This run uses the IHP SG13G2 PDK with a modified .lib file. The gates' delay, capacitance and power values were changed, so the results differ from those of the original IHP SG13G2. The other PDK files (.lef, .gds, wire RC) are unchanged.

**config.mk**
```make
export PLATFORM = ihp-sg13g2
export DESIGN_NAME = change_dispenser
export DESIGN_NICKNAME = d
export VERILOG_FILES = /design/src/rtl/vend_pkg.sv /design/src/rtl/coin_select.sv /design/src/rtl/change_dispenser.sv
export SDC_FILE = /design/constraint.sdc
export NUM_CORES = 1
export LEC_CHECK = 0
export ABC_AREA = 1
export BUFFER_PORTS_ARGS = -buffer_cell sg13g2_buf_2
export CORE_UTILIZATION = 50
export DETAILED_ROUTE_END_ITERATION = 10
export LIB_FILES = /design/modified/sg13g2_stdcell_typ_1p20V_25C.lib
export PLACE_DENSITY = 0.71
export RECOVER_POWER = 50
export SKIP_CTS_REPAIR_TIMING = 1
export SYNTH_ARGS = -nofsm -noshare
export SYNTH_HDL_FRONTEND = slang
export SYNTH_HIERARCHICAL = 1
export SYNTH_SLANG_ARGS = --single-unit
```
**constraint.sdc**
```tcl
create_clock -name clk -period 2.14 [get_ports clk]
set_input_delay 0.428 -clock clk [delete_from_list [all_inputs] [get_ports clk]]
set_output_delay 0.428 -clock clk [all_outputs]
set_load 0.005 [all_outputs]
```
**src/rtl/vend_pkg.sv**
```systemverilog
// rtl/vend_pkg.sv - coin encodings, coin values and dispenser state type
package vend_pkg;

  localparam logic [1:0] COIN_NONE = 2'b00;
  localparam logic [1:0] COIN_1    = 2'b01;
  localparam logic [1:0] COIN_2    = 2'b10;
  localparam logic [1:0] COIN_4    = 2'b11;

  localparam logic [3:0] VAL_1 = 4'd1;
  localparam logic [3:0] VAL_2 = 4'd2;
  localparam logic [3:0] VAL_4 = 4'd4;

  localparam int MAX_CHANGE_DEF = 12;

  typedef enum logic [1:0] {
    IDLE   = 2'd0,
    SELECT = 2'd1,
    REQ    = 2'd2,
    DONE   = 2'd3
  } state_t;

endpackage

```
**src/rtl/coin_select.sv**
```systemverilog
// rtl/coin_select.sv - greedy picker: largest stocked coin not exceeding the remainder
module coin_select
  import vend_pkg::*;
(
  input  logic [3:0] remaining,
  input  logic       has4,
  input  logic       has2,
  input  logic       has1,
  output logic [1:0] coin_type,
  output logic [3:0] value,
  output logic       found
);

  always_comb begin
    coin_type = COIN_NONE;
    value     = '0;
    found     = 1'b0;
    if (has4 && remaining >= VAL_4) begin
      coin_type = COIN_4;
      value     = VAL_4;
      found     = 1'b1;
    end else if (has2 && remaining >= VAL_2) begin
      coin_type = COIN_2;
      value     = VAL_2;
      found     = 1'b1;
    end else if (has1 && remaining >= VAL_1) begin
      coin_type = COIN_1;
      value     = VAL_1;
      found     = 1'b1;
    end
  end

endmodule

```
**src/rtl/change_dispenser.sv**
```systemverilog
// rtl/change_dispenser.sv - pays out change one coin at a time from 4/2/1 inventories
// Optional REQ watchdog and jam output: CHANGE_DISPENSER_TIMEOUT_EN
module change_dispenser
  import vend_pkg::*;
#(
  parameter int MAX_CHANGE = MAX_CHANGE_DEF,
  parameter int INV_W      = 4,
  parameter int INIT_COUNT = 8
`ifdef CHANGE_DISPENSER_TIMEOUT_EN
  ,
  parameter int TIMEOUT_CYCLES = 255
`endif
) (
  input  logic       clk,
  input  logic       reset,
  input  logic       change_valid,
  input  logic [3:0] change_amount,
  output logic       change_ready,
  output logic       coin_req,
  output logic [1:0] coin_type,
  input  logic       coin_ack,
  input  logic       refill,
  output logic       done,
  output logic       short,
  output logic [3:0] short_amount,
  output logic [2:0] empty
`ifdef CHANGE_DISPENSER_TIMEOUT_EN
  ,
  output logic       jam
`endif
);

  localparam logic [3:0]       MAX_AMT = 4'(MAX_CHANGE);
  localparam logic [INV_W-1:0] INIT_V  = INV_W'(INIT_COUNT);

  state_t           state, state_nx;
  logic [3:0]       remaining, coin_val;
  logic [1:0]       coin_code;
  logic [INV_W-1:0] inv4, inv2, inv1;
  logic [INV_W-1:0] inv4_nx, inv2_nx, inv1_nx;
  logic [1:0]       sel_type;
  logic [3:0]       sel_val;
  logic             sel_found;
  logic             req_timeout;

  coin_select u_sel (
    .remaining (remaining),
    .has4      (inv4 != '0),
    .has2      (inv2 != '0),
    .has1      (inv1 != '0),
    .coin_type (sel_type),
    .value     (sel_val),
    .found     (sel_found)
  );

`ifdef CHANGE_DISPENSER_TIMEOUT_EN
  localparam logic [7:0] WD_LAST = 8'(TIMEOUT_CYCLES - 1);
  logic [7:0] wd;

  assign req_timeout = (state == REQ) && !coin_ack && (wd == WD_LAST);

  always_ff @(posedge clk or posedge reset) begin
    if (reset) begin
      wd  <= '0;
      jam <= 1'b0;
    end else begin
      if (state == SELECT)
        wd <= '0;
      else if (state == REQ && !coin_ack && !req_timeout)
        wd <= wd + 8'd1;
      if (state == IDLE && refill)
        jam <= 1'b0;
      else if (req_timeout)
        jam <= 1'b1;
    end
  end
`else
  assign req_timeout = 1'b0;
`endif

  always_ff @(posedge clk or posedge reset) begin
    if (reset) state <= IDLE;
    else       state <= state_nx;
  end

  // coin_type is only driven while a request is outstanding
  always_comb begin
    state_nx     = state;
    change_ready = 1'b0;
    coin_req     = 1'b0;
    coin_type    = COIN_NONE;
    done         = 1'b0;
    case (state)
      IDLE: begin
        change_ready = 1'b1;
        if (change_valid) state_nx = SELECT;
      end
      SELECT: begin
        if (remaining == '0 || !sel_found) state_nx = DONE;
        else                               state_nx = REQ;
      end
      REQ: begin
        coin_req  = 1'b1;
        coin_type = coin_code;
        if (coin_ack)         state_nx = SELECT;
        else if (req_timeout) state_nx = DONE;
      end
      DONE: begin
        done     = 1'b1;
        state_nx = IDLE;
      end
      default: state_nx = IDLE;
    endcase
  end

  always_comb begin
    inv4_nx = inv4;
    inv2_nx = inv2;
    inv1_nx = inv1;
    if (state == IDLE && refill) begin
      inv4_nx = INIT_V;
      inv2_nx = INIT_V;
      inv1_nx = INIT_V;
    end else if (state == REQ && coin_ack) begin
      case (coin_code)
        COIN_4:  inv4_nx = inv4 - INV_W'(1);
        COIN_2:  inv2_nx = inv2 - INV_W'(1);
        COIN_1:  inv1_nx = inv1 - INV_W'(1);
        default: ;
      endcase
    end
  end

  // Over-range amounts are flagged at accept and then fall through SELECT with nothing left
  always_ff @(posedge clk or posedge reset) begin
    if (reset) begin
      remaining    <= '0;
      coin_code    <= COIN_NONE;
      coin_val     <= '0;
      inv4         <= INIT_V;
      inv2         <= INIT_V;
      inv1         <= INIT_V;
      short        <= 1'b0;
      short_amount <= '0;
      empty        <= '0;
    end else begin
      inv4  <= inv4_nx;
      inv2  <= inv2_nx;
      inv1  <= inv1_nx;
      empty <= {inv4_nx == '0, inv2_nx == '0, inv1_nx == '0};
      case (state)
        IDLE: begin
          if (change_valid) begin
            if (change_amount > MAX_AMT) begin
              remaining    <= '0;
              short        <= 1'b1;
              short_amount <= change_amount;
            end else begin
              remaining    <= change_amount;
              short        <= 1'b0;
              short_amount <= '0;
            end
          end
        end
        SELECT: begin
          if (remaining != '0) begin
            if (sel_found) begin
              coin_code <= sel_type;
              coin_val  <= sel_val;
            end else begin
              short        <= 1'b1;
              short_amount <= remaining;
            end
          end
        end
        REQ: begin
          if (coin_ack) begin
            remaining <= remaining - coin_val;
          end else if (req_timeout) begin
            short        <= 1'b1;
            short_amount <= remaining;
          end
        end
        default: ;
      endcase
    end
  end

endmodule
```
**ihp-sg13g2_excerpts/config.mk**
```make
# Some lines of ihp-sg13g2/config.mk
# A value set with ?= is a default, which the design's own settings replace.
export DONT_USE_CELLS += \
sg13g2_lgcp_1 \
sg13g2_sighold \
sg13g2_slgcp_1 \
sg13g2_dfrbp_2
export MIN_ROUTING_LAYER    ?= Metal2
export MAX_ROUTING_LAYER    ?= Metal5
```
**ihp-sg13g2_excerpts/tech.lef**
```lef
# Some lines of ihp-sg13g2/lef/sg13g2_tech.lef
LAYER Metal2
  TYPE ROUTING ;
  DIRECTION VERTICAL ;
  PITCH 0.48 ;
  WIDTH 0.20 ;
END Metal2
LAYER Metal3
  TYPE ROUTING ;
  DIRECTION HORIZONTAL ;
  PITCH 0.42 ;
  WIDTH 0.20 ;
END Metal3
LAYER Metal4
  TYPE ROUTING ;
  DIRECTION VERTICAL ;
  PITCH 0.48 ;
  WIDTH 0.20 ;
END Metal4
LAYER Metal5
  TYPE ROUTING ;
  DIRECTION HORIZONTAL ;
  PITCH 0.42 ;
  WIDTH 0.20 ;
END Metal5
# Some lines of ihp-sg13g2/lef/sg13g2_stdcell.lef
SITE CoreSite
  CLASS CORE ;
  SIZE 0.48 BY 3.78 ;
END CoreSite
```
**ihp-sg13g2_excerpts/setRC.tcl**
```tcl
# Some lines of ihp-sg13g2/setRC.tcl
# Resistance in kohm and capacitance in pF, per um of wire. Final timing uses extracted values instead.
set_layer_rc -layer Metal2 -resistance 2.53519E-03 -capacitance 1.69121E-04
set_layer_rc -layer Metal3 -resistance 1.54329E-03 -capacitance 1.82832E-04
set_layer_rc -layer Metal4 -resistance 6.31424E-04 -capacitance 1.66454E-04
set_layer_rc -layer Metal5 -resistance 6.84051E-04 -capacitance 8.57431E-05
set_wire_rc -signal -resistance 2.07259E-03 -capacitance 1.73072E-04
set_wire_rc -clock -resistance 2.48603E-03 -capacitance 1.44812E-04
```
**ihp-sg13g2_excerpts/modified/cells.lib**
```liberty
/* modified .lib (not the original values) */
/* Excerpt of the modified library that the flow read. Cells: for some kinds of gate, the type with
   the most total area after synthesis (run 1). Some cells of the worst setup path after synthesis
   (run 1) are included. Delay tables are given for some arcs of that path, cut to the rows and
   columns near its slews and loads. Of an arc's conditions, only those that set its delay on the
   path are kept. Further tables are examples, with their first few index points only. Everything
   else is left out. */
/* /design/modified/sg13g2_stdcell_typ_1p20V_25C.lib (modified) */
library (sg13g2_stdcell_typ_1p20V_25C) {
  delay_model : table_lookup;
  capacitive_load_unit (1,pf);
  leakage_power_unit : "1pW";
  time_unit : "1ns";
  voltage_unit : "1V";
  input_threshold_pct_fall : 50;
  input_threshold_pct_rise : 50;
  nom_voltage : 1.2;
  output_threshold_pct_fall : 50;
  output_threshold_pct_rise : 50;
  slew_lower_threshold_pct_fall : 20;
  slew_lower_threshold_pct_rise : 20;
  slew_upper_threshold_pct_fall : 80;
  slew_upper_threshold_pct_rise : 80;
  power_lut_template (POWER_7x7ds1) {
    variable_1 : input_transition_time;
    variable_2 : total_output_net_capacitance;
  }
  lu_table_template (TIMING_DELAY_7x7ds1) {
    variable_1 : input_net_transition;
    variable_2 : total_output_net_capacitance;
  }
  power_lut_template (passive_POWER_7x1ds1) {
    variable_1 : input_transition_time;
  }
  cell (sg13g2_a21oi_1) {
    area : 9.072;
    cell_leakage_power : 52.6594;
    pin (Y) {
      direction : "output";
      function : "!((A1*A2)+B1)";
      timing () {
        related_pin : "A1";
        timing_sense : negative_unate;
        timing_type : combinational;
        cell_rise (TIMING_DELAY_7x7ds1) {
          index_1 ("0.0186, 0.0966");
          index_2 ("0.001, 0.0234");
          values ( \
            "0.0379973, 0.144749", \
            "0.0588447, 0.171041" \
          );
        }
      }
    }
    pin (A1) {
      direction : "input";
      capacitance : 0.00385782;
      rise_capacitance : 0.00382198;
      fall_capacitance : 0.00389366;
    }
    pin (A2) {
      direction : "input";
      capacitance : 0.00390335;
      rise_capacitance : 0.00396265;
      fall_capacitance : 0.00384404;
    }
    pin (B1) {
      direction : "input";
      capacitance : 0.00368421;
      rise_capacitance : 0.00377446;
      fall_capacitance : 0.00359397;
    }
  }
  cell (sg13g2_and3_1) {
    area : 12.7008;
    cell_leakage_power : 73.331;
    pin (X) {
      direction : "output";
      function : "(A*B*C)";
      timing () {
        related_pin : "A";
        timing_sense : positive_unate;
        timing_type : combinational;
        cell_rise (TIMING_DELAY_7x7ds1) {
          index_1 ("0.0186, 0.0966, 0.174");
          index_2 ("0.001, 0.0234, 0.039");
          values ( \
            "0.120467, 0.221781, 0.280691", \
            "0.163078, 0.265076, 0.324372", \
            "0.194098, 0.298153, 0.357478" \
          );
        }
      }
    }
    pin (A) {
      direction : "input";
      capacitance : 0.00306822;
      rise_capacitance : 0.00305961;
      fall_capacitance : 0.00307682;
    }
    pin (B) {
      direction : "input";
      capacitance : 0.00304244;
      rise_capacitance : 0.0030934;
      fall_capacitance : 0.00299147;
    }
    pin (C) {
      direction : "input";
      capacitance : 0.0030522;
      rise_capacitance : 0.0031177;
      fall_capacitance : 0.0029867;
    }
  }
  cell (sg13g2_buf_1) {
    area : 7.2576;
    cell_leakage_power : 51.849;
    pin (X) {
      direction : "output";
      function : "A";
      timing () {
        related_pin : "A";
        timing_sense : positive_unate;
        timing_type : combinational;
        cell_rise (TIMING_DELAY_7x7ds1) {
          index_1 ("0.0186, 0.0966, 0.174");
          index_2 ("0.0234, 0.039, 0.0648");
          values ( \
            "0.132612, 0.182725, 0.265442", \
            "0.171612, 0.221806, 0.304393", \
            "0.196396, 0.246494, 0.329221" \
          );
        }
      }
    }
    pin (A) {
      direction : "input";
      capacitance : 0.00233129;
      rise_capacitance : 0.00236151;
      fall_capacitance : 0.00230107;
    }
  }
  cell (sg13g2_dfrbpq_1) {
    area : 48.9888;
    cell_leakage_power : 398.202;
    pin (Q) {
      direction : "output";
      function : "IQ";
      timing () {
        related_pin : "CLK";
        timing_sense : non_unate;
        timing_type : rising_edge;
        cell_fall (TIMING_DELAY_7x7ds1) {
          index_1 ("0.0186, 0.0966, 0.174");
          index_2 ("0.001, 0.0234");
          values ( \
            "0.202113, 0.273945", \
            "0.251381, 0.323377", \
            "0.284502, 0.35646" \
          );
        }
      }
    }
    pin (CLK) {
      direction : "input";
      capacitance : 0.00276968;
      rise_capacitance : 0.00296935;
      fall_capacitance : 0.00253673;
      internal_power () {
        rise_power (passive_POWER_7x1ds1) {
          index_1 ("0.0186, 0.0966");
          values ( \
            "0.0118201, 0.0114067" \
          );
        }
      }
    }
    pin (D) {
      direction : "input";
      capacitance : 0.00141962;
      rise_capacitance : 0.00140953;
      fall_capacitance : 0.00142972;
    }
    pin (RESET_B) {
      direction : "input";
      capacitance : 0.00508666;
      rise_capacitance : 0.00509659;
      fall_capacitance : 0.00507838;
    }
    ff (IQ,IQN) {
      clear : "RESET_B'";
      clocked_on : "CLK";
      next_state : "D";
    }
  }
  cell (sg13g2_inv_1) {
    area : 5.4432;
    cell_leakage_power : 36.5419;
    pin (Y) {
      direction : "output";
      function : "!(A)";
      timing () {
        related_pin : "A";
        timing_sense : negative_unate;
        timing_type : combinational;
        cell_rise (TIMING_DELAY_7x7ds1) {
          index_1 ("0.0186, 0.0966, 0.174");
          index_2 ("0.001, 0.0234");
          values ( \
            "0.0273511, 0.112913", \
            "0.0529784, 0.169414", \
            "0.0657809, 0.21417" \
          );
        }
      }
      internal_power () {
        related_pin : "A";
        rise_power (POWER_7x7ds1) {
          index_1 ("0.0186, 0.0966, 0.174");
          index_2 ("0.001, 0.0234, 0.039");
          values ( \
            "0.00162466, 0.00208921, 0.00208282", \
            "0.00162417, 0.00183061, 0.00191264", \
            "0.0018205, 0.00177101, 0.00182056" \
          );
        }
      }
    }
    pin (A) {
      direction : "input";
      capacitance : 0.00346961;
      rise_capacitance : 0.00353223;
      fall_capacitance : 0.00340701;
    }
  }
  cell (sg13g2_mux2_1) {
    area : 18.144;
    cell_leakage_power : 169.974;
    pin (X) {
      direction : "output";
      function : "(!S*A0)+(S*A1)";
      timing () {
        related_pin : "S";
        timing_sense : negative_unate;
        timing_type : combinational;
        when : "(A0 * !A1)";
        cell_fall (TIMING_DELAY_7x7ds1) {
          index_1 ("0.0966, 0.174");
          index_2 ("0.001, 0.0234");
          values ( \
            "0.135874, 0.188018", \
            "0.15268, 0.204731" \
          );
        }
      }
    }
    pin (A0) {
      direction : "input";
      capacitance : 0.00305861;
      rise_capacitance : 0.00310531;
      fall_capacitance : 0.00301189;
    }
    pin (A1) {
      direction : "input";
      capacitance : 0.00317307;
      rise_capacitance : 0.00321959;
      fall_capacitance : 0.00312655;
    }
    pin (S) {
      direction : "input";
      capacitance : 0.00555534;
      rise_capacitance : 0.00560625;
      fall_capacitance : 0.00550443;
    }
  }
  cell (sg13g2_nand2_1) {
    area : 7.2576;
    cell_leakage_power : 43.8726;
    pin (Y) {
      direction : "output";
      function : "!(A*B)";
      internal_power () {
        related_pin : "B";
        rise_power (POWER_7x7ds1) {
          index_1 ("0.0186, 0.0966");
          index_2 ("0.001, 0.0234");
          values ( \
            "0.00205242, 0.00220766", \
            "0.00189191, 0.00206443" \
          );
        }
      }
    }
    pin (A) {
      direction : "input";
      capacitance : 0.00392486;
      rise_capacitance : 0.00398159;
      fall_capacitance : 0.00386814;
    }
    pin (B) {
      direction : "input";
      capacitance : 0.00405024;
      rise_capacitance : 0.0042106;
      fall_capacitance : 0.00388987;
    }
  }
  cell (sg13g2_nand2b_1) {
    area : 9.072;
    pin (Y) {
      direction : "output";
      function : "!(!A_N*B)";
      timing () {
        related_pin : "A_N";
        timing_sense : positive_unate;
        timing_type : combinational;
        cell_fall (TIMING_DELAY_7x7ds1) {
          index_1 ("0.0186, 0.0966");
          index_2 ("0.001, 0.0234");
          values ( \
            "0.0451082, 0.114254", \
            "0.0682978, 0.137871" \
          );
        }
      }
    }
    pin (A_N) {
      direction : "input";
      capacitance : 0.00304936;
      rise_capacitance : 0.00309006;
      fall_capacitance : 0.00300867;
    }
    pin (B) {
      direction : "input";
      capacitance : 0.0041145;
      rise_capacitance : 0.00427545;
      fall_capacitance : 0.00395357;
    }
  }
  cell (sg13g2_nand3_1) {
    area : 9.072;
    pin (Y) {
      direction : "output";
      function : "!(A*B*C)";
      timing () {
        related_pin : "B";
        timing_sense : negative_unate;
        timing_type : combinational;
        cell_rise (TIMING_DELAY_7x7ds1) {
          index_1 ("0.0186, 0.0966");
          index_2 ("0.001, 0.0234");
          values ( \
            "0.0212668, 0.0670286", \
            "0.0410738, 0.0982246" \
          );
        }
      }
    }
    pin (A) {
      direction : "input";
      capacitance : 0.00391649;
      rise_capacitance : 0.00396541;
      fall_capacitance : 0.00386757;
    }
    pin (B) {
      direction : "input";
      capacitance : 0.00409291;
      rise_capacitance : 0.00423628;
      fall_capacitance : 0.00394954;
    }
    pin (C) {
      direction : "input";
      capacitance : 0.00405167;
      rise_capacitance : 0.00421634;
      fall_capacitance : 0.003887;
    }
  }
  cell (sg13g2_nor2_1) {
    area : 7.2576;
    pin (Y) {
      direction : "output";
      function : "!(A+B)";
      timing () {
        related_pin : "A";
        timing_sense : negative_unate;
        timing_type : combinational;
        cell_rise (TIMING_DELAY_7x7ds1) {
          index_1 ("0.0186, 0.0966");
          index_2 ("0.001, 0.0234");
          values ( \
            "0.0524349, 0.216146", \
            "0.0820133, 0.25505" \
          );
        }
      }
    }
    pin (A) {
      direction : "input";
      capacitance : 0.00349678;
      rise_capacitance : 0.00346401;
      fall_capacitance : 0.00352956;
    }
    pin (B) {
      direction : "input";
      capacitance : 0.00335692;
      rise_capacitance : 0.00344169;
      fall_capacitance : 0.00327214;
    }
  }
  cell (sg13g2_nor2_2) {
    area : 10.8864;
    cell_leakage_power : 126.054;
    pin (Y) {
      direction : "output";
      function : "!(A+B)";
    }
    pin (A) {
      direction : "input";
      capacitance : 0.00667382;
      rise_capacitance : 0.00662124;
      fall_capacitance : 0.0067264;
    }
    pin (B) {
      direction : "input";
      capacitance : 0.00644497;
      rise_capacitance : 0.00661379;
      fall_capacitance : 0.00627614;
    }
  }
  cell (sg13g2_o21ai_1) {
    area : 9.072;
    cell_leakage_power : 72.1848;
    pin (Y) {
      direction : "output";
      function : "!((A1+A2)*B1)";
      timing () {
        related_pin : "B1";
        timing_sense : negative_unate;
        timing_type : combinational;
        when : "(!A1 * A2)";
        cell_rise (TIMING_DELAY_7x7ds1) {
          index_1 ("0.0186, 0.0966");
          index_2 ("0.001, 0.0234");
          values ( \
            "0.0225417, 0.0893222", \
            "0.0429931, 0.12664" \
          );
        }
      }
    }
    pin (A1) {
      direction : "input";
      capacitance : 0.0043493;
      rise_capacitance : 0.00446879;
      fall_capacitance : 0.00422981;
    }
    pin (A2) {
      direction : "input";
      capacitance : 0.00430937;
      rise_capacitance : 0.00455053;
      fall_capacitance : 0.00406822;
    }
    pin (B1) {
      direction : "input";
      capacitance : 0.00414042;
      rise_capacitance : 0.00425651;
      fall_capacitance : 0.00402434;
    }
  }
  cell (sg13g2_tielo) {
    area : 7.2576;
    cell_leakage_power : 22.5607;
    pin (L_LO) {
      direction : "output";
      function : "0";
    }
  }
  cell (sg13g2_xnor2_1) {
    area : 14.5152;
    cell_leakage_power : 109.07;
    pin (Y) {
      direction : "output";
      function : "!(A^B)";
      timing () {
        related_pin : "A";
        timing_sense : non_unate;
        timing_type : combinational;
        cell_rise (TIMING_DELAY_7x7ds1) {
          index_1 ("0.0186, 0.0966");
          index_2 ("0.001, 0.0234");
          values ( \
            "0.0598357, 0.205057", \
            "0.0901316, 0.240441" \
          );
        }
      }
    }
    pin (A) {
      direction : "input";
      capacitance : 0.00798294;
      rise_capacitance : 0.00803007;
      fall_capacitance : 0.00793581;
    }
    pin (B) {
      direction : "input";
      capacitance : 0.0072254;
      rise_capacitance : 0.00725565;
      fall_capacitance : 0.00719515;
    }
  }
}
```
Results with the modified .lib:
Word-level counts from Yosys, hierarchy flattened
Cells that the tools add are included.

Add/sub/neg operators: 4. Multiply operators: 0. Divide/modulo/power cells: 0. Magnitude comparators: 4. Equality and inequality tests: 10. Shifts and indexed selects: 0. Mux-type cells: 40. Bitwise logic cells: 0. Reduce and logical (&&, ||, !) cells: 22.

Operators by type and width (number): $mux 4 (18); $logic_not 4->1 (4); $pmux 4 s2 (2); $reduce_bool 4->1 (4); $mux 1 (13); $sub 4x1->4 const B (3); $mux 2 (5); $eq 2x2->1 const B (4); $ne 2x2->1 const B (4); $pmux 2 s4 (1); $reduce_and 3->1 (2); $logic_and 1x1->1 (5); $eq 2x1->1 const B (2); $ge 4x1->1 const B (1); $ge 4x2->1 const B (1); $ge 4x3->1 const B (1); $gt 4x4->1 const B (1); $reduce_and 4->1 (1); $reduce_bool 2->1 (2); $sub 4x4->4 (1); $logic_not 2->1 (1); $pmux 1 s2 (1); $reduce_and 2->1 (1); $logic_not 1->1 (1); $logic_or 1x1->1 (1).

Flip-flop bits (word level): 32. Latch bits: 0. Bits in writable memories: 0. Bits in read-only memories: 0. Output and inout bits: 13. Logic and storage cells: 90. Memories: 0.

Logic depth before layout (Yosys ltp)
Gate-level depths: netlist (run 1).

Depth in word-level cells: 9. Mapped depth: 12. Mapped depth without buffers: 12.

Modules after synthesis
Netlist (run 1), hierarchy kept.

By module, submodules not included: change_dispenser (times used 1, cells an instance 219, area each 3151.6 µm², seq. area each 1567.6 µm²); coin_select (times used 1, cells an instance 19, area each 147.0 µm², seq. area each 0.0 µm²).

Worst setup path after synthesis (run 1)
Ideal clock, no wire load.

Path type: flip-flop to flip-flop. From: reg inv4[0]. To: reg coin_val[2]. Library setup time: 157 ps. Data arrival time: 1143 ps. Required time: 1983 ps. Setup slack: 840 ps. Stages on the path, launching flop included: 9. Buffers on the path: 1. Clock period less this slack: 1300 ps. Path through: dfrbpq_1 > nor2_1 > nand3_1 > o21ai_1 > nand2_2 > nand2b_1 > nand3_1 > buf_1 > mux2_1.

Word-level cells in the longest chain between the ends: 4. Elaborated cells between the ends (all ways): 5. Those cells by class: mux: 2; reduce/logical: 3.

Ends and longest elaborated chain: start: declaration (RTL line change_dispenser.sv:39) `logic [INV_W-1:0] inv4, inv2, inv1;`; start signal: assignment (RTL line change_dispenser.sv:147) `inv4 <= inv4_nx;`; $reduce_bool 4->1 (RTL line change_dispenser.sv:48) `.has4 (inv4 != '0),`; $logic_and 1x1->1 (RTL line coin_select.sv:18) `if (has4 && remaining >= VAL_4) begin`; $mux 1 (RTL line coin_select.sv:18); net sel_found (RTL line change_dispenser.sv:43) `logic sel_found;`; $reduce_and 3->1 (no line); end signal: assignment (RTL line change_dispenser.sv:169) `coin_val <= sel_val;`; end: declaration (RTL line change_dispenser.sv:37) `logic [3:0] remaining, coin_val;`.

The timed path passes the listed nets, and every way through them passes these cells. A chain may end at the register's enable or synchronous reset.

Worst setup path after layout (run 1)
From: reg state[0]. To: out coin_type[1].

Word-level cells in the longest chain between the ends: 2.

Ends and longest elaborated chain: start: declaration (RTL line change_dispenser.sv:36) `state_t state, state_nx;`; start signal: assignment (RTL line change_dispenser.sv:83) `else state <= state_nx;`; $eq 2x2->1 (RTL line change_dispenser.sv:93) `case (state)`; $mux 2 (RTL line change_dispenser.sv:93); end: declaration (RTL line change_dispenser.sv:20) `output logic [1:0] coin_type,`.

Every way passes these cells.

Use of the excerpt's cells after synthesis (run 1)
Instances and area: dfrbpq_1 (number 32, total area 1567.6 µm²); nand2_1 (number 55, total area 399.2 µm²); inv_1 (number 42, total area 228.6 µm²); nand3_1 (number 25, total area 226.8 µm²); nand2b_1 (number 19, total area 172.4 µm²); mux2_1 (number 9, total area 163.3 µm²); o21ai_1 (number 14, total area 127.0 µm²); nor2_2 (number 6, total area 65.3 µm²); a21oi_1 (number 7, total area 63.5 µm²); nor2_1 (number 7, total area 50.8 µm²); buf_1 (number 2, total area 14.5 µm²); xnor2_1 (number 1, total area 14.5 µm²); and3_1 (number 1, total area 12.7 µm²); tielo (number 1, total area 7.3 µm²); other types (7) (number 17, total area 185.1 µm²); total (number 238, total area 3298.6 µm²).

Worst setup path after synthesis (run 1), arc by arc
Ideal clock, no wire load.

Path type: flip-flop to flip-flop. Launch clock arrival: 0.0000 ns.

Arcs: dfrbpq_1 (pins CLK to Q, transitions rise to fall, slew at the input 0.0000 ns, output load 0.0110 pF, cell delay 0.2223 ns, output arrival 0.2223 ns); nor2_1 (pins A to Y, transitions fall to rise, slew at the input 0.0564 ns, output load 0.0209 pF, cell delay 0.2160 ns, output arrival 0.4383 ns); nand3_1 (pins A to Y, transitions rise to fall, slew at the input 0.2358 ns, output load 0.0040 pF, cell delay 0.0857 ns, output arrival 0.5240 ns); o21ai_1 (pins B1 to Y, transitions fall to rise, slew at the input 0.0671 ns, output load 0.0198 pF, cell delay 0.1001 ns, output arrival 0.6241 ns); nand2_2 (pins B to Y, transitions rise to fall, slew at the input 0.1985 ns, output load 0.0128 pF, cell delay 0.0780 ns, output arrival 0.7022 ns); nand2b_1 (pins A_N to Y, transitions fall to fall, slew at the input 0.0501 ns, output load 0.0108 pF, cell delay 0.0848 ns, output arrival 0.7870 ns); nand3_1 (pins B to Y, transitions fall to rise, slew at the input 0.0558 ns, output load 0.0024 pF, cell delay 0.0338 ns, output arrival 0.8208 ns); buf_1 (pins A to X, transitions rise to rise, slew at the input 0.0279 ns, output load 0.0336 pF, cell delay 0.1702 ns, output arrival 0.9910 ns); mux2_1 (pins S to X, transitions rise to fall, slew at the input 0.1667 ns, output load 0.0014 pF, cell delay 0.1521 ns, output arrival 1.1431 ns).

Data arrival time: 1.1431 ns. Required time: 1.9833 ns. Setup slack: 0.8402 ns.

Results with the modified .lib:
==> results of run 1 <==
## sequential cells by signal, indices dropped and copies added, names as in the netlist, 2 cells and up
name / flops
coin_val: 4
inv1: 4
inv2: 4
inv4: 4
remaining: 4
short_amount: 4
empty: 3
coin_code: 2
state: 2
## where the power goes
part	internal [W]	switching [W]
Combinational	0.000399	0.000570
Sequential	0.00123	0.000133
Clock	0.000133	0.000132
## metrics by stage
stage / hold WS [ns] / std cells / util [%] / setup slack, ns / total power (W)
after floorplan: 0.3259 / 238 / - / 0.6527 / 0.002133
after global placement: 0.3337 / 262 / 54.88 / 0.7073 / 0.002352
after detailed placement: 0.3332 / 262 / 54.88 / 0.7107 / 0.002363
after CTS: 0.3490 / 271 / 56.92 / 0.6157 / 0.002632
after global routing: 0.3741 / 271 / 56.60 / 0.3418 / 0.002785
final: 0.3437 / 271 / 56.60 / 0.5067 / 0.002594
## kinds of logic (layout without fill, tap and decap cells)
family	Yosys count	in the layout	synth area share (%)
simple gates	124	124	31.85
buf+inv	49	82	8.801
flops	32	32	47.52
compound gates	21	21	5.776
mux	9	9	4.950
xor+xnor	2	2	0.8801
other cells	1	1	0.2200
## placed cells by master, fill, tap and decap left out
master | synthesis | routed
o21ai_1 | 14 | 14
nand3_1 | 25 | 25
inv_4 | 3 | 2
xor2_1 | 1 | 1
and3_1 | 1 | 1
buf_1 | 2 | 12
buf_4 | 0 | 9
and2_1 | 1 | 1
buf_2 | 0 | 14
tielo | 1 | 1
nor2_2 | 6 | 6
a21oi_1 | 7 | 7
nand2_2 | 4 | 4
nand4_1 | 3 | 3
nor2_1 | 7 | 7
nand3b_1 | 3 | 3
nand2_1 | 55 | 55
inv_1 | 42 | 43
inv_2 | 2 | 2
dfrbpq_1 | 32 | 32
xnor2_1 | 1 | 1
mux2_1 | 9 | 9
nand2b_1 | 19 | 19
## worst max-delay path, cell delays in order (launching register included)
cell and delay, ns:
dfrbpq_1 0.32, inv_4 0.08, nand2_2 0.08, inv_1 0.23, nand2_1 0.08, inv_1 0.06
buf_2 0.09
## area by class of cell
type / instances / area [um2]
multi-input combinational: 156 / 1433
timing repair buffer: 26 / 214.1
fill: 378 / 2778
tie: 1 / 7.258
inverter: 47 / 270.3
clock buffer: 9 / 130.6
sequential: 32 / 1568
## worst max-delay path by stage
stage | start | end | slack (ns) | depth (start not counted)
global placement | inv4[0]$_DFF_PP0_ | short_amount[0]$_DFFE_PP0P_ | 0.71 | 10
finish | state[0]$_DFFE_PP0P_ | coin_type[1] | 0.51 | 6
CTS | state[0]$_DFFE_PP0P_ | change_ready | 0.62 | 2
detailed placement | inv4[0]$_DFF_PP0_ | short_amount[0]$_DFFE_PP0P_ | 0.71 | 10
global route | state[0]$_DFFE_PP0P_ | coin_type[1] | 0.34 | 6
floorplan | reset | coin_code[0]$_DFFE_PP0P_ | 0.65 | 1
## metal layers
metal   wire length (um)  part of all wire, %  global-route usage, %  vias to the layer above
Metal1                 -                    -                      -                      834
Metal2              2658                   53                  14.79                      632
Metal3              2257                   45                  8.713                       24
Metal4               141                  2.8                      0                        0
Metal5                 0                    0                      0                        -
==> impl_metrics.csv, run 1 <==
group,metric,value,unit
outcome,status,"complete, no violations",
worst_setup_path,r2r-start,"inv4[0]$_DFF_PP0_",
worst_hold_path,hp-class,"register to register",
logic_synthesis,ys_ff_latch,32,
clocking,cts_buffers,9,
logic_synthesis,synthTopCellsByCount,"nand2_1 (55), inv_1 (42), dfrbpq_1 (32)",
place,dpl.hpwl,4025,um
sta,max-slew-margin-rel,88.42,%
logic_synthesis,avgSynthCellArea,13.86,um2
logic_synthesis,yosysSeqAreaShare,47.52,%
logic_synthesis,yosys_warnings,4,
clocking,ctsHtreeMaxLevel,3,
routing,num_vias,1490,
routing,ant_nets,0,
logic_synthesis,netlist_area,0.003299,mm2
sta,drv_slew,0,
sta,drv_fanout,0,
power_and_ir_drop,irDropWorstVdd,13.52,mV
finish,layout.nets,282,
clocking,path_clk_slew,0.04,ns
finish,antennaDiodeCount,0,
sta,tns,0,ns
worst_setup_path,critical_path_required,1.71,ns
clocking,cts_tree,"done",
worst_hold_path,holdPathStages,2,
logic_synthesis,synth_flop_cell,"dfrbpq_1",
global_routing,grt_pass1_wl,8380,um
clocking,clk_latency,0.26,ns
floorplanning,fp.coreArea,0.006401,mm2
worst_setup_path,worst_ep_arrival_time,1.21,ns
sta,finalCriticalPeriod,1.633,ns
global_routing,grt_pass1_vias,1471,
routing,avgViaCountPerCell,5.498,
place,gp_routability_congestion,0.4918,
sta,finalSetupViolCount,0,
sta,rsz0062_at_grt,"false",
worst_hold_path,hp-start,"short_amount[1]$_DFFE_PP0P_",
worst_setup_path,start_kind,"register",
routing,drt_iter0_drc,46,
logic_synthesis,synth_nets,247,
routing,drc_errors,0,
worst_setup_path,r2r_end,"short_amount[0]$_DFFE_PP0P_",
power_and_ir_drop,leakage,83.98,nW
sta,hold_viol_final,0,
logic_synthesis,yosysTopAreaCellShare,47.52,%
floorplanning,fp-row-count,21,
clocking,cts_buffer_depth,2,
routing,first_pass_iters,4,
clocking,cts_root_buffer,"buf_4",
logic_synthesis,synth_cells,238,
global_routing,grt_remaining_overflow,0,
sta,timing.final.crit_share,76.32,%
sta,fin_skew,0.005328,ns
floorplanning,initial_core_util,51.53,%
place,dpl_cell_area,0.003513,mm2
worst_setup_path,worst_r2r_path_depth,10,
flow_run,cap_violations,0,
worst_setup_path,critical_path_class,"register to output pin",
worst_hold_path,min_delay_worst_endpoint,"short_amount[1]$_DFFE_PP0P_",
global_routing,antenna_found_initial,0,
floorplanning,io_pins,22,
power_and_ir_drop,power_density,715.9,mW/mm2
routing,drt-total-wl,5056,um
global_routing,grt_max_degree,9,
worst_setup_path,cp_max_fo,7,
floorplanning,die-area,0.01351,mm2
finish,area_growth,9.846,%
place,io_buffers,21,
worst_setup_path,reg2reg_slack,0.69,ns
finish,final_cell_area,0.003623,mm2
logic_synthesis,synth_area_leaders,"dfrbpq_1 (48%), nand2_1 (12%), inv_1 (6.9%)",
routing,wl_per_cell,18.66,um
global_routing,grt_usage,5.673,%
floorplanning,taps,0,
floorplanning,dieHeight,116.2,um
logic_synthesis,synth_cell_types,21,
sta,fmax,612.3,MHz
worst_setup_path,endpoint_kind,"output pin",
finish,layout-drive-gt1-share,13.65,%
floorplanning,die_width,116.2,um
logic_synthesis,synthMostInstantiatedCell,"nand2_1",
sta,worstMarginPinSlew,0.2904,ns
logic_synthesis,yosys.area.top_type,"dfrbpq_1",
clocking,clock-sinks,32,
Note: power is estimated with default switching activity, not from simulation.
==> run 2: changes to the inputs <==
--- a/config.mk
+++ b/config.mk
@@ -10,7 +10,7 @@
 export CORE_UTILIZATION = 50
 export DETAILED_ROUTE_END_ITERATION = 10
 export LIB_FILES = /design/modified/sg13g2_stdcell_typ_1p20V_25C.lib
-export PLACE_DENSITY = 0.71
+export PLACE_DENSITY = 0.74
 export RECOVER_POWER = 50
 export SKIP_CTS_REPAIR_TIMING = 1
 export SYNTH_ARGS = -nofsm -noshare
==> constraint.sdc (replaced) <==
create_clock -name clk -period 1.5 [get_ports clk]
set_input_delay 0.3 -clock clk [delete_from_list [all_inputs] [get_ports clk]]
set_output_delay 0.3 -clock clk [all_outputs]
set_load 0.005 [all_outputs]
Results with the modified .lib:
==> run 2 against run 1 <==
  * Combinational power rose by 48%
  * Clock skew rose by 0.0031 ns
  * Largest cell class unchanged
  * Cell area rose by 0.90%
  * Routed wire length rose by 1.6%
  * Non-clock buffer count rose by 3
  * Sequential cell count did not move
  * Critical path depth fell by 2
  * Clock-buffer cell count did not move
  * Core utilization rose by 0.51 points
==> impl_metrics.csv, run 2 (same netlist as run 1, synthesis figures left out) <==
group,metric,value,unit
worst_setup_path,start_kind,"register",
routing,wl_metal3,2248,um
routing,drt_iter0_drc,105,
worst_setup_path,crit_start,"state[0]$_DFFE_PP0P_",
finish,final_cell_mix,"nand2_1 (55), inv_1 (42), dfrbpq_1 (32)",
worst_setup_path,cp_max_fo,6,
floorplanning,fp-row-count,21,
worst_setup_path,r2r-start,"inv1[0]$_DFF_PP0_",
global_routing,grt_remaining_overflow,0,
clocking,cts_root_buffer,"buf_4",
sta,drv_fanout,0,
global_routing,grt.busiest_layer,"Metal2",
sta,rsz0062_at_grt,"false",
routing,ant_nets,0,
clocking,cts_buffer_depth,2,
routing,routedLengthmetal2,2790,um
routing,num_vias,1467,
finish,layout-drive-gt1-share,14.96,%
sta,hold_viol_final,0,
finish,final_common_cell,"nand2_1",
clocking,cts_tree,"done",
routing,drt-total-wl,5137,um
place,io_buffers,21,
global_routing,antenna_found_initial,0,
sta,fin_ws,0.1242,ns
place,gp_routability_congestion,0.4814,
routing,avgViaCountPerCell,5.354,
finish,antennaDiodeCount,0,
worst_setup_path,endpoint_kind,"output pin",
worst_setup_path,critical_path_required,1.20,ns
floorplanning,initial_core_util,51.53,%
sta,worstMarginPinSlew,0.2791,ns
sta,tns,0,ns
floorplanning,die-area,0.01351,mm2
clocking,cts_buffers,9,
sta,finalSetupViolCount,0,
sta,timing.final.crit_share,91.72,%
clocking,clk_latency,0.27,ns
sta,finalCriticalPeriod,1.376,ns
power_and_ir_drop,power_density,1025,mW/mm2
flow_run,cap_violations,0,
global_routing,metal4_usage,0.07025,%
global_routing,grt_pass1_vias,1500,
floorplanning,io_pins,22,
global_routing,grt_pass1_wl,8748,um
worst_hold_path,hp-class,"input port to register",
sta,fmax,726.8,MHz
sta,max-slew-margin-rel,88.87,%
global_routing,grt_max_degree,9,
routing,drc_errors,0,
clocking,clock-sinks,32,
floorplanning,taps,0,
floorplanning,dieHeight,116.2,um
routing,wl_per_cell,18.75,um
worst_setup_path,critical_path_class,"register to output pin",
floorplanning,fp.coreArea,0.006401,mm2
global_routing,metal3_usage,8.817,%
worst_hold_path,hp-start,"coin_ack",
power_and_ir_drop,irDropWorstVdd,13.28,mV
routing,wl_metal4,98,um
sta,fin_skew,0.008389,ns
outcome,status,"complete, no violations",
finish,area_growth,10.84,%
place,dp_slack,0.1503,ns
floorplanning,die_width,116.2,um
worst_setup_path,worst_ep_arrival_time,1.08,ns
routing,first_pass_iters,4,
finish,layout.nets,285,
place,dpl.hpwl,4152,um
power_and_ir_drop,leakage,84.84,nW
clocking,path_clk_slew,0.04,ns
global_routing,grt_usage,5.808,%
sta,drv_slew,0,
clocking,ctsHtreeMaxLevel,3,
global_routing,grtUsagemetal2,15.21,%
## run 2: cell type report
class                           count  area, um2
Tie cell                            1      7.258
Timing Repair Buffer               29      241.3
Sequential cell                    32       1568
Fill cell                         360       2745
Multi-Input combinational cell    156       1433
Inverter                           47      275.8
Clock buffer                        9      130.6
## run 2: through the flow
step           instances  hold WS (ns)  utilization (%)  cell area (um2)  power (W)
6_report             274        0.2715            57.11             3656   0.003747
5_1_grt              274        0.2585            57.11             3656   0.004007
4_1_cts              274        0.2656            57.57             3685   0.003781
3_5_place_dp         265        0.3368            55.53             3554   0.003398
3_3_place_gp         265        0.3291            55.53             3554   0.003371
2_1_floorplan        238        0.3259                -             3299   0.003043
## run 2: per-layer routing
layer | vias to the layer above | part of all wire, %
Metal5 | - | 0
Metal4 | 0 | 1.9
Metal3 | 18 | 44
Metal2 | 610 | 54
Metal1 | 839 | -
## run 2: power breakdown
group	switching (W)	internal [W]
Sequential	0.000182	0.00175
Clock	0.000196	0.000190
Combinational	0.000842	0.000588
## run 2: path summary, 6_finish.rpt
| path | to | slack (ns) | depth (start not counted) |
|---|---|---|---|
| setup / recovery | coin_type[0] | 0.12 | 4 |
| hold reg to reg | short_amount[1]$_DFFE_PP0P_ | 0.35 | 2 |
| min in group asynchronous | inv1[3]$_DFF_PP1_ | 0.48 | 2 |
| max in group asynchronous | remaining[1]$_DFFE_PP0P_ | 0.65 | 3 |
| hold / removal | state[1]$_DFFE_PP0P_ | 0.27 | 3 |
| setup reg to reg | short_amount[1]$_DFFE_PP0P_ | 0.14 | 11 |
## run 2: worst max-delay path, cell delays in order (launching register included)
cell and delay (ns):
dfrbpq_1 0.32, inv_4 0.08, nand3_1 0.19, inv_1 0.11
buf_2 0.11
==> run 3: changes to the inputs <==
--- a/config.mk
+++ b/config.mk
@@ -5,7 +5,6 @@
 export SDC_FILE = /design/constraint.sdc
 export NUM_CORES = 1
 export LEC_CHECK = 0
-export ABC_AREA = 1
 export BUFFER_PORTS_ARGS = -buffer_cell sg13g2_buf_2
 export CORE_UTILIZATION = 50
 export DETAILED_ROUTE_END_ITERATION = 10
Results with the modified .lib:
==> run 3 against run 2 <==
  * The flow now finishes with violations (setup timing)
  * Sequential power rose by 6%
  * Synthesized area rose by 3.6%
  * Routed wire length grew 19%
  * Worst setup slack worse by 0.17 ns
  * Clock power decreased by 1%
  * Sequential cell count stayed put
  * Fmax decreased by 11%
==> impl_metrics.csv, run 3 <==
group,metric,value,unit
global_routing,grt_usage,6.668,%
sta,drv_fanout,0,
logic_synthesis,yosys.area.top_type,"dfrbpq_1",
power_and_ir_drop,leakage,79.67,nW
sta,finalSetupViolCount,4,
power_and_ir_drop,power_density,978.5,mW/mm2
floorplanning,initial_core_util,52.44,%
floorplanning,taps,0,
logic_synthesis,synth_cell_types,35,
routing,wl_per_cell,21.86,um
clocking,clk_latency,0.27,ns
clocking,cts_buffers,9,
logic_synthesis,synthMostInstantiatedCell,"dfrbpq_1",
logic_synthesis,synth_cells,219,
worst_hold_path,hp-class,"input port to register",
worst_setup_path,critical_path_required,1.62,ns
worst_setup_path,worst_ep_arrival_time,1.66,ns
routing,drt_iter0_drc,60,
clocking,ctsHtreeMaxLevel,3,
finish,final_common_cell,"buf_1",
logic_synthesis,yosysSeqAreaShare,45.89,%
sta,rsz0062_at_grt,"true",
worst_setup_path,path_cells,"nor2_2 > nand2_1 > or2_1 > nor3_1 > a21oi_1 > nor2_1 > a22oi_1 > nor2_2 > mux2_1",
finish,area_growth,15.45,%
sta,tns,-0.1727,ns
logic_synthesis,yosys_warnings,4,
sta,timing.final.crit_share,102.9,%
finish,layout.nets,290,
sta,fin_ws,-0.04378,ns
sta,hold_viol_final,0,
worst_setup_path,cp_max_fo,4,
global_routing,grt_max_degree,9,
outcome,violations,"setup timing",
worst_setup_path,crit_path_frequent_cell,"nor2_2",
place,gp_routability_congestion,0.4469,
routing,drc_errors,0,
clocking,cts_buffer_depth,2,
sta,drv_slew,0,
worst_setup_path,cp_num_buf_inv,0,
floorplanning,fp.coreArea,0.006516,mm2
logic_synthesis,avgSynthCellArea,15.60,um2
logic_synthesis,synthTopCellsByCount,"dfrbpq_1 (32), nor2_1 (29), nand2_1 (19), o21ai_1 (19), inv_1 (14)",
floorplanning,fp-row-count,21,
global_routing,grt_pass1_vias,1715,
worst_setup_path,slowest_stage,"dfrbpq_2",
logic_synthesis,ys_ff_latch,32,
outcome,status,"complete, but fails checks",
worst_setup_path,crit_family,"simple AND/OR/NAND/NOR gates",
sta,worstMarginPinSlew,0.3023,ns
floorplanning,die-area,0.01384,mm2
global_routing,grt_remaining_overflow,0,
flow_run,cap_violations,0,
logic_synthesis,yosysTopAreaCellShare,45.89,%
finish,final_cell_mix,"buf_1 (36), dfrbpq_1 (28), nor2_1 (26)",
worst_setup_path,cpPeakStageDelay,0.25,ns
routing,first_pass_iters,4,
place,dpl.hpwl,4677,um
worst_setup_path,start_kind,"register",
floorplanning,dieHeight,117.7,um
sta,finalCriticalPeriod,1.544,ns
clocking,path_clk_slew,0.04,ns
floorplanning,io_pins,22,
place,io_buffers,21,
routing,num_vias,1662,
sta,fin_skew,0.007603,ns
routing,avgViaCountPerCell,5.957,
finish,layout-drive-gt1-share,17.92,%
worst_setup_path,critical_path_class,"register to register",
clocking,cts_root_buffer,"buf_4",
global_routing,antenna_found_initial,0,
place,dp_slack,-0.02428,ns
logic_synthesis,synth_nets,228,
finish,antennaDiodeCount,0,
finish,finish.utilization,60.54,%
worst_setup_path,endpoint_kind,"register",
sta,fmax,647.8,MHz
clocking,clock-sinks,32,
routing,ant_nets,0,
global_routing,grt_pass1_wl,10120,um
logic_synthesis,netlist_area,0.003417,mm2
sta,max-slew-margin-rel,87.95,%
routing,drt-total-wl,6100,um
logic_synthesis,synth_area_leaders,"dfrbpq_1 (46%), nor2_1 (6.2%), o21ai_1 (5.0%)",
floorplanning,die_width,117.7,um
clocking,cts_tree,"done",
power_and_ir_drop,irDropWorstVdd,5.597,mV
logic_synthesis,synth_flop_cell,"dfrbpq_1",
-- run 3: metrics by stage --
| step | hold WS [ns] | cells | power, W | cell area, um2 |
|---|---|---|---|---|
| 2_1_floorplan | 0.3195 | 219 | 0.003030 | 3420 |
| 3_3_place_gp | 0.3381 | 264 | 0.003383 | 3734 |
| 3_5_place_dp | 0.3555 | 264 | 0.003419 | 3734 |
| 4_1_cts | 0.2455 | 273 | 0.003803 | 3865 |
| 5_1_grt | 0.2454 | 279 | 0.004123 | 3945 |
| 6_report | 0.2615 | 279 | 0.003860 | 3945 |
-- run 3: power breakdown --
part           switching (W)  internal (W)
sequential          0.000236       0.00181
combinational       0.000825      0.000604
clock               0.000191      0.000190
total                0.00125       0.00261
-- run 3: kinds of logic after synthesis --
logic type / after synthesis / share of synthesized area [%]
AOI/OAI and AO/OA: 37 / 10.46
and+or+nand+nor: 105 / 27.94
DFF: 32 / 45.89
buffers and inverters: 24 / 6.055
other: 1 / 0.2124
xor gates and xnor gates: 11 / 4.674
muxes: 9 / 4.780
-- run 3: layer usage --
metal / up-vias / track usage (%) / wire length (um)
Metal1: 894 / - / -
Metal2: 742 / 17.40 / 3310
Metal3: 26 / 10.19 / 2680
Metal4: 0 / 0 / 109
Metal5: - / 0 / 0
-- run 3: worst paths after layout --
kind | start | end | slack, ns | depth (start not counted)
max | inv1[2]$_DFF_PP0_ | short_amount[0]$_DFFE_PP0P_ | -0.04 | 9
min | coin_ack | state[1]$_DFFE_PP0P_ | 0.26 | 2
max reg2reg | inv1[2]$_DFF_PP0_ | short_amount[0]$_DFFE_PP0P_ | -0.04 | 9
min reg2reg | short_amount[0]$_DFFE_PP0P_ | short_amount[0]$_DFFE_PP0P_ | 0.37 | 1
max in group asynchronous | reset | state[1]$_DFFE_PP0P_ | 0.72 | 3
min in group asynchronous | reset | coin_val[1]$_DFFE_PP0P_ | 0.59 | 3
-- run 3: cell type report --
| class | count | area, um2 |
|---|---|---|
| Multi-Input combinational cell | 162 | 1647 |
| Tie cell | 1 | 7.258 |
| Clock buffer | 9 | 130.6 |
| Sequential cell | 32 | 1575 |
| Inverter | 18 | 112.5 |
| Fill cell | 376 | 2571 |
| Timing Repair Buffer | 57 | 471.7 |
